$ cat src/rtl/cpu_pkg.sv
// rtl/cpu_pkg.sv - shared CPU types and constants for the fetch path
package cpu_pkg;

  typedef enum logic [2:0] {
    ST_IDLE,
    ST_FETCH,
    ST_HOLD,
    ST_UPDATE,
    ST_HALTED,
    ST_FAULT
  } fetch_state_t;

  // Must match the program_counter select encoding.
  localparam logic PC_SEL_INC = 1'b0;
  localparam logic PC_SEL_BUS = 1'b1;

  localparam logic [15:0] RESET_IR = 16'h0000;

endpackage

$ cat src/rtl/fetch_timeout_ctr.sv
// rtl/fetch_timeout_ctr.sv - counts FETCH wait cycles, flags the last allowed one
module fetch_timeout_ctr #(
  parameter int TIMEOUT = 16
) (
  input  logic clk,
  input  logic rst,
  input  logic clr,
  input  logic inc,
  output logic expired
);

  localparam int CW = $clog2(TIMEOUT);

  logic [CW-1:0] r_count;

  always_ff @(posedge clk or posedge rst) begin
    if (rst) begin
      r_count <= '0;
    end else if (clr) begin
      r_count <= '0;
    end else if (inc) begin
      r_count <= r_count + CW'(1);
    end
  end

  assign expired = (r_count == CW'(TIMEOUT - 1));

endmodule

$ cat src/rtl/fetch_sequencer.sv
// rtl/fetch_sequencer.sv - instruction fetch controller driving program_counter
module fetch_sequencer
  import cpu_pkg::*;
#(
  parameter int ADDR_W  = 16,
  parameter int DATA_W  = 16,
  parameter int TIMEOUT = 16
) (
  input  logic              clk,
  input  logic              rst,
  input  logic              halt,
  input  logic [ADDR_W-1:0] pc_value,
  output logic              pc_enable,
  output logic              pc_select,
  output logic [ADDR_W-1:0] pc_bus,
  output logic              mem_req,
  output logic [ADDR_W-1:0] mem_addr,
  input  logic              mem_rdy,
  input  logic [DATA_W-1:0] mem_rdata,
  output logic [DATA_W-1:0] ir_out,
  output logic              ir_valid,
  input  logic              ir_ack,
  input  logic              branch_take,
  input  logic [ADDR_W-1:0] branch_target,
  output logic [15:0]       retired,
  output logic              halted,
  output logic              fault
);

  fetch_state_t r_state;
  fetch_state_t w_next;

  logic              w_ctr_inc;
  logic              w_ctr_clr;
  logic              w_expired;
  logic [DATA_W-1:0] r_ir;
  logic              r_pc_select;
  logic [ADDR_W-1:0] r_pc_bus;
  logic [15:0]       r_retired;

  assign w_ctr_inc = (r_state == ST_FETCH) && !mem_rdy;
  assign w_ctr_clr = !w_ctr_inc;

  fetch_timeout_ctr #(
    .TIMEOUT (TIMEOUT)
  ) u_timeout (
    .clk     (clk),
    .rst     (rst),
    .clr     (w_ctr_clr),
    .inc     (w_ctr_inc),
    .expired (w_expired)
  );

  always_ff @(posedge clk or posedge rst) begin
    if (rst) begin
      r_state <= ST_IDLE;
    end else begin
      r_state <= w_next;
    end
  end

  always_comb begin
    w_next    = r_state;
    mem_req   = 1'b0;
    ir_valid  = 1'b0;
    pc_enable = 1'b0;
    halted    = 1'b0;
    fault     = 1'b0;
    case (r_state)
      ST_IDLE:   w_next = halt ? ST_HALTED : ST_FETCH;
      ST_FETCH: begin
        mem_req = 1'b1;
        // A response in the final allowed cycle still counts as a hit.
        if (mem_rdy) begin
          w_next = ST_HOLD;
        end else if (w_expired) begin
          w_next = ST_FAULT;
        end
      end
      ST_HOLD: begin
        ir_valid = 1'b1;
        if (ir_ack) begin
          w_next = ST_UPDATE;
        end
      end
      ST_UPDATE: begin
        pc_enable = 1'b1;
        w_next    = halt ? ST_HALTED : ST_FETCH;
      end
      ST_HALTED: begin
        halted = 1'b1;
        if (!halt) begin
          w_next = ST_FETCH;
        end
      end
      ST_FAULT:  fault = 1'b1;
      default:   w_next = ST_IDLE;
    endcase
  end

  always_ff @(posedge clk or posedge rst) begin
    if (rst) begin
      r_ir        <= DATA_W'(RESET_IR);
      r_pc_select <= PC_SEL_INC;
      r_pc_bus    <= '0;
      r_retired   <= '0;
    end else begin
      if (r_state == ST_FETCH && mem_rdy) begin
        r_ir <= mem_rdata;
      end
      if (r_state == ST_HOLD && ir_ack) begin
        r_pc_select <= branch_take;
        if (branch_take) begin
          r_pc_bus <= branch_target;
        end
      end else if (w_next == ST_FETCH && r_state != ST_FETCH) begin
        r_pc_select <= PC_SEL_INC;
      end
      if (r_state == ST_UPDATE) begin
        r_retired <= r_retired + 16'd1;
      end
    end
  end

  assign mem_addr  = mem_req ? pc_value : '0;
  assign ir_out    = r_ir;
  assign pc_select = r_pc_select;
  assign pc_bus    = r_pc_bus;
  assign retired   = r_retired;

endmodule

$ cat config.mk
export PLATFORM = ihp-sg13g2
export DESIGN_NAME = fetch_sequencer
export DESIGN_NICKNAME = d
export VERILOG_FILES = /design/src/rtl/cpu_pkg.sv /design/src/rtl/fetch_timeout_ctr.sv /design/src/rtl/fetch_sequencer.sv
export SDC_FILE = /design/constraint.sdc
export NUM_CORES = 1
export LEC_CHECK = 0
export BUFFER_PORTS_ARGS = -buffer_cell sg13g2_buf_2
export CAP_MARGIN = 20
export CORE_MARGIN = 25
export CORE_UTILIZATION = 46
export DETAILED_ROUTE_END_ITERATION = 6
export GPL_ROUTABILITY_DRIVEN = 0
export PLACE_DENSITY = 0.8
export SETUP_SLACK_MARGIN = 0.05
export SYNTH_ARGS = -nofsm -noshare
export SYNTH_HDL_FRONTEND = slang
export SYNTH_SLANG_ARGS = --single-unit
$ cat constraint.sdc
create_clock -name clk -period 1.9 [get_ports clk]
set_input_delay 0.285 -clock clk [delete_from_list [all_inputs] [get_ports clk]]
set_output_delay 0.285 -clock clk [all_outputs]
set_load 0.02 [all_outputs]
# Word-level counts from Yosys, hierarchy flattened
# Cells that the tools add are included.
totals:
  register_bits: 56
  latchBits: 0
  ramBits: 0
  mem_bits_ro: 0
  input_bits: 54
  out_inout_bits: 70
  elab_cells: 40
  memories: 0
classes:
  add_sub_neg: 2
  mul: 0
  div_mod_pow: 0
  n_lt_le_gt_ge: 0
  n_eq_ne: 8
  n_shift: 0
  muxes: 15
  bitwise: 0
  n_reduce_logical: 9
ops:
  columns: ["operator", "n"]
  rows:
  - ["$add A16 B1 Y16 const B", 1]
  - ["$mux W16", 1]
  - ["$mux W3", 5]
  - ["$pmux W3 S5", 1]
  - ["$mux W1", 7]
  - ["$eq A3 B1 Y1 const B", 2]
  - ["$eq A3 B2 Y1 const B", 2]
  - ["$eq A3 B3 Y1 const B", 2]
  - ["$add A4 B1 Y4 const B", 1]
  - ["$eq A4 B4 Y1 const B", 1]
  - ["$logic_and A1 B1 Y1", 4]
  - ["$mux W4", 1]
  - ["$logic_not A3 Y1", 1]
  - ["$ne A3 B1 Y1 const B", 1]
  - ["$reduce_and A2 Y1", 1]
  - ["$reduce_bool A2 Y1", 1]
  - ["$reduce_or A2 Y1", 1]
  - ["$logic_not A1 Y1", 1]

# Longest topological paths before layout
# Gate-level depths: netlist of run 1.
depth:
  word_depth: 8
  ltp_mapped: 6

# By module
# A second synthesis of run 1 with hierarchy kept.
hier_totals:
  hier_cells: 192
  area_unflattened_um2: 4467.1
modules_own_cells:
  columns: ["mod", "instances", "cells_per_inst", "area_per_inst_um2", "seq_area_each_um2"]
  rows:
  - ["fetch_sequencer", 1, 175, 4136.8, 2547.4]
  - ["fetch_timeout_ctr", 1, 17, 330.2, 196.0]

# Worst setup path before layout of run 1
# OpenSTA, ideal clock, no wires.
synth_timing:
  kind: "register to register"
  startpoint: "register r_state[1]"
  endpoint: "register r_pc_bus[0] (netlist: pc_bus[0])"
  setup_ns: 0.122
  arrival_ns: 1.106
  t_required_ns: 1.778
  setup_slack_ns: 0.671
  stages_incl_launch_ff: 7
  path_buffers: 2
  period_less_slack_ns: 1.229
  cell_sequence: "dfrbpq_1 inv_1 nor3_1 and3_1 buf_8 buf_8 mux2_1"
synth_between:
  elab_chain_cells: 3
synth_rtl:
  columns: ["element", "line", "source"]
  rows:
  - ["start, declared", "fetch_sequencer.sv:30", "fetch_state_t r_state;"]
  - ["start signal, assigned", "fetch_sequencer.sv:58", "r_state <= w_next;"]
  - ["$eq A3 B2 Y1", "fetch_sequencer.sv:111", "if (r_state == ST_HOLD && ir_ack) begin"]
  - ["$logic_and A1 B1 Y1", "fetch_sequencer.sv:111", null]
  - ["$reduce_and A2 Y1 (no line)", null, null]
  - ["end signal, assigned", "fetch_sequencer.sv:114", "r_pc_bus <= branch_target;"]
  - ["end, declared", "fetch_sequencer.sv:38", "logic [ADDR_W-1:0] r_pc_bus;"]
# Every way passes these cells.
# A chain may end at the register's enable or synchronous reset.

# Worst setup path in the final report of run 1
layout_timing:
  startpoint: "register r_state[0]"
  endpoint: "output mem_addr[14]"
layout_between:
  elab_chain_cells: 3
layout_rtl:
  columns: ["element", "line", "source"]
  rows:
  - ["$eq A3 B1 Y1", "fetch_sequencer.sv:69", "case (r_state)"]
  - ["$mux W1", "fetch_sequencer.sv:69", null]
  - ["$mux W16", "fetch_sequencer.sv:125", "assign mem_addr = mem_req ? pc_value : '0;"]
  - ["end, declared", "fetch_sequencer.sv:17", "output logic [ADDR_W-1:0] mem_addr,"]
# Every way passes these cells.

==> results.tsv, run 1 <==
metric	value	unit
syn avg cell area	23.61	µm²
Routed wire per std cell	30.91	µm
Die H	147.2	µm
Hold Vio Cnt, Final	0	
fin crit period	1527	ps
Setup WS post-layout	373.4	ps
initial antenna violation count	0	
leakage power figure	255.1	nW
Initial Util	47.64	%
IO Pins	124	
commonest non-fill, non-tap cell in the layout	buf_2	
Post-Syn Instances	184	
MaxCap Viol Count	0	
flops & latches, synth	56	
worst slack at placement	569.8	ps
crit path buf inv count	3	
hold_buf cts	0	
P per Cell Area	711.8	mW/mm²
startpoint class of the critical path	flip-flop	
period utilization	80.35	%
postcts setup bufs	0	
critical-path maximum fanout	8	
CTS tree	built	
DRT antenna net count	0	
DIE AREA	0.02166	mm²
post-synthesis sequential area ratio	63.16	%
CTS H-tree depth	3	
area added between synthesis and finish	29.11	%
CP Data Required Time	1620	ps
CTS Buf Count	9	
crit path kind	flip-flop to primary output	
Max Freq	655.0	MHz
HP Class	primary input to flip-flop	
IO Port Bufs	123	
Tap Count	0	
vias in the first global route	1924	
status	finished, final reports clean	
Detailed Place HPWL	8566	µm
first-pass GRT wire length	14770	µm
# resized after CTS	0	
max-slew violations	0	
Reg2Reg Setup Slack	570	ps
# nets final	382	
WP data arrival	1240	ps
Crit-path slowest cell	dfrbpq_1	
CP peak stage delay	250	ps
Slew @ Worst Pin	325.1	ps
DRC	0	
Worst path top cell family by delay	simple AND/OR/NAND/NOR gates	
Synth cell types	26	
grt ovf	0	
Crit. End Element	primary output	
commonest non-fill, non-tap cells in the layout	buf_2, dfrbpq_1, mux2_1	
total track usage	6.360	%
worst skew pair latency	230	ps
site row count	25	
setup TNS	0	ps
ANT cells	0	
Mapped Area	0.004344	mm²
Syn Nets	238	
clk root buf	buf_4	
maximum VDD drop	5.708	mV
Bufs on Longest Clock Path	2	
relative slew slack	87.04	%
die width	147.2	µm
ys flop type	dfrbpq_1	
drt via density	5.298	
max-fanout violation count	0	
share of layout cells above drive strength 1	41.72	%
detailed-route via count	1727	
final setup fails	0	
Yosys warning count	1	
final wirelength	10080	µm
critical path cell sequence	nor2b_1, nand2_2, inv_1, buf_1, and2_1, buf_2	
core footprint	0.009117	mm²
RSZ-0062 raised after global routing	false	
Worst-path clk slew	50	ps
largest net degree at the start of global routing	9	
first-pass iteration count of the detailed router	4	
clock skew	5.865	ps
Iter 0 DRT Violations	88	
CTS sink cnt	56	
[sequential cells by signal (all words and copies together), names as in the netlist]
name               cells
ir_out                16
pc_select              1
retired               16
u_timeout.r_count      4
r_state                3
pc_bus                16
[where the power goes]
group          total, mW  internal, mW  switching [mW]
logic               1.26         0.595           0.668
clock network      0.404         0.175           0.229
registers           2.33          2.16           0.164
[logic make-up (layout without fill, tap and decap cells)]
logic type,count (synthesis),count (layout),synth area share [%]
AND/OR/NAND/NOR,58,58,12.61
flip-flops,56,56,63.16
multiplexers,32,32,13.37
XOR/XNOR,19,19,6.349
buffers and inverters,13,155,3.133
AO/OA/AOI/OAI,6,6,1.378
[final timing paths]
kind	start	end	cells after the start
max in group asynchronous	rst	retired[7]$_DFFE_PP0P_	4
min reg2reg	retired[14]$_DFFE_PP0P_	retired[14]$_DFFE_PP0P_	1
min in group asynchronous	rst	ir_out[4]$_DFFE_PP0P_	2
min	mem_rdy	u_timeout.r_count[1]$_DFF_PP0_	2
max reg2reg	r_state[1]$_DFF_PP0_	pc_bus[5]$_DFFE_PP0P_	5
max	r_state[0]$_DFF_PP0_	mem_addr[14]	6
[synth_stat cells, types with 2 or more instances]
library cell | instances | area (µm²)
nand2_1 | 10 | 72.58
nor3_1 | 6 | 54.43
xnor2_1 | 13 | 188.7
buf_8 | 3 | 70.76
nand3_1 | 6 | 54.43
xor2_1 | 6 | 87.09
and3_1 | 3 | 38.10
mux2_1 | 32 | 580.6
dfrbpq_1 | 56 | 2743
and2_1 | 19 | 172.4
nand3b_1 | 2 | 25.40
nor2b_1 | 2 | 18.14
inv_1 | 8 | 43.55
o21ai_1 | 3 | 27.22
nand4_1 | 4 | 43.55
[final cells by class]
cell class / count / area (µm²)
Clock buffer: 9 / 130.6
Fill cell: 471 / 3509
Inverter: 8 / 43.55
Multi-Input combinational cell: 115 / 1464
Sequential cell: 56 / 2743
Timing Repair Buffer: 138 / 1227
[through the flow]
| step | area, µm² | util [%] | hold slack [ps] | power [mW] | instances |
|---|---|---|---|---|---|
| global route | 5608 | 61.51 | 210.7 | 4.184 | 326 |
| floorplan | 4344 | - | 270.8 | 3.075 | 184 |
| global placement | 5478 | 60.08 | 269.9 | 3.603 | 317 |
| CTS | 5608 | 61.51 | 215.3 | 4.035 | 326 |
| detailed placement | 5478 | 60.08 | 282.3 | 3.634 | 317 |
| finish | 5608 | 61.51 | 225.1 | 3.992 | 326 |
[routing by layer]
metal   global-route usage, %  vias to the layer above  routed length (µm)
Metal5                      0                        -                   0
Metal4                      0                        0                  49
Metal3                  10.29                       11                4667
Metal2                  15.76                      763                5360
Metal1                      -                      953                   -
Note: power is estimated with default switching activity, not from simulation.
==> run 2: changes to the inputs <==
==> constraint.sdc (replaced) <==
create_clock -name clk -period 1.6 [get_ports clk]
set_input_delay 0.24 -clock clk [delete_from_list [all_inputs] [get_ports clk]]
set_output_delay 0.24 -clock clk [all_outputs]
set_load 0.02 [all_outputs]
==> results.tsv, run 2 (synthesis results as in run 1) <==
metric	value	unit	change
Slew @ Worst Pin	355.0	ps	+29.93 ps
Routed wire per std cell	31.04	µm	+0.41%
Initial Util	47.64	%	unchanged
DIE AREA	0.02166	mm²	unchanged
DRC	0		unchanged
relative slew slack	85.84	%	-1.2 points
core footprint	0.009117	mm²	unchanged
Setup crit end	mem_addr[0]		
R2R Path Start	r_state[1]$_DFF_PP0_		
Detailed Place HPWL	8657	µm	+1.1%
die width	147.2	µm	unchanged
max-slew violations	0		unchanged
CTS tree	built		
crit path kind	flip-flop to primary output		
Die H	147.2	µm	unchanged
Crit-path slowest cell	dfrbpq_1		
Max Freq	711.8	MHz	
Metal4 wire len	28	µm	-43%
grt ovf	0		unchanged
wire length on Metal3	4581	µm	-1.8%
commonest non-fill, non-tap cell in the layout	buf_2		
vias in the first global route	1901		-1.2%
total track usage	6.434	%	+0.074 points
status	finished, final reports clean		
Metal2 Routed Length	5541	µm	+3.4%
share of layout cells above drive strength 1	43.43	%	+1.7 points
setup TNS	0	ps	unchanged
clock skew	2.174	ps	-3.691 ps
Worst Setup SP	r_state[0]$_DFF_PP0_		
first-pass iteration count of the detailed router	4		unchanged
area added between synthesis and finish	29.53	%	
WP depth	6		unchanged
Reg2Reg Setup Slack	300	ps	-270 ps
WP data arrival	1160	ps	-80 ps
detailed-route via count	1729		+0.12%
crit path buf inv count	3		unchanged
final wirelength	10150	µm	+0.71%
Crit. End Element	primary output		
period utilization	87.80	%	
worst slack at placement	285.9	ps	-283.9 ps
maximum VDD drop	8.022	mV	+41%
P per Cell Area	846.1	mW/mm²	+19%
Hold Vio Cnt, Final	0		unchanged
IO Pins	124		unchanged
critical path cell sequence	nor2b_1, nand2_2, inv_2, buf_1, and2_1, buf_2		
startpoint class of the critical path	flip-flop		
critical-path maximum fanout	7		-1
commonest non-fill, non-tap cells in the layout	buf_2, dfrbpq_1, mux2_1		
ANT cells	0		unchanged
fin crit period	1405	ps	
DRT antenna net count	0		unchanged
Setup WS post-layout	195.1	ps	-178.2 ps
site row count	25		unchanged
Bufs on Longest Clock Path	2		unchanged
initial antenna violation count	0		unchanged
MaxCap Viol Count	0		unchanged
CTS Buf Count	9		unchanged
clk root buf	buf_4		
CTS sink cnt	56		unchanged
Iter 0 DRT Violations	49		-44%
hold_buf cts	0		unchanged
final setup fails	0		unchanged
CP Data Required Time	1360	ps	-260 ps
leakage power figure	256.1	nW	+0.38%
Worst path top cell family by delay	simple AND/OR/NAND/NOR gates		
largest net degree at the start of global routing	9		unchanged
# nets final	383		+0.26%
HP Class	primary input to flip-flop		
max-fanout violation count	0		unchanged
drt via density	5.287		-0.19%
Worst-path clk slew	50	ps	about the same
Inst Count DP	318		+0.32%
RSZ-0062 raised after global routing	false		
first-pass GRT wire length	14720	µm	-0.35%
Hold Slack	163.3	ps	-61.80 ps
worst skew pair latency	230	ps	about the same
Tap Count	0		unchanged
reg-to-reg endpoint	pc_bus[2]$_DFFE_PP0P_		
IO Port Bufs	123		unchanged
Register-to-Register Path Depth	5		unchanged
CTS H-tree depth	3		unchanged
CP peak stage delay	240	ps	about the same
Cell Count, Final, Fillers Out	327		+0.31%
-- run 2: metal layers --
layer | GRT usage, % | share of wire [%]
Metal5 | 0 | 0
Metal4 | 0 | 0.28
Metal3 | 10.16 | 45
Metal2 | 16.27 | 55
-- run 2: worst register-to-register path: cells and delay by family (launching register included) --
family                 cells  stage delay, ps
and+or+nand+nor            2             400
buffers and inverters      2             320
muxes                      1             230
DFF                        1             240
-- run 2: per-stage QoR --
| stage | power [mW] | cell area [µm²] | util, % |
|---|---|---|---|
| after floorplan | 3.652 | 4344 | - |
| after global placement | 4.282 | 5485 | 60.16 |
| after detailed placement | 4.327 | 5492 | 60.24 |
| after CTS | 4.801 | 5623 | 61.67 |
| after global routing | 4.986 | 5626 | 61.71 |
| final | 4.760 | 5626 | 61.71 |
-- run 2: how the worst min path moves through the flow --
stage / startpoint / depth (start not counted) / slack (ps) / end
2_1_floorplan: u_timeout.r_count[0]$_DFF_PP0_ / 1 / 270 / u_timeout.r_count[0]$_DFF_PP0_
3_3_place_gp: retired[15]$_DFFE_PP0P_ / 1 / 270 / retired[15]$_DFFE_PP0P_
3_5_place_dp: retired[4]$_DFFE_PP0P_ / 1 / 280 / retired[4]$_DFFE_PP0P_
4_1_cts: mem_rdy / 2 / 160 / u_timeout.r_count[1]$_DFF_PP0_
5_1_grt: mem_rdy / 2 / 150 / u_timeout.r_count[1]$_DFF_PP0_
6_report: mem_rdy / 2 / 160 / u_timeout.r_count[1]$_DFF_PP0_
-- run 2: layout make-up --
| cell class | count | area [µm²] |
|---|---|---|
| Clock buffer | 9 | 130.6 |
| Fill cell | 456 | 3491 |
| Multi-Input combinational cell | 115 | 1464 |
| Timing Repair Buffer | 139 | 1243 |
| Sequential cell | 56 | 2743 |
| Inverter | 8 | 45.36 |
-- run 2: where the power goes --
part	switching [mW]	total, mW	internal (mW)
Sequential	0.187	2.76	2.57
Combinational	0.813	1.53	0.714
Clock	0.270	0.477	0.207
Total	1.27	4.76	3.49
-- run 2: repair_timing --
action	4_1_cts	5_1_grt
setup buffers	0	0
setup endpoints to repair	0	14
gates resized for setup	0	2
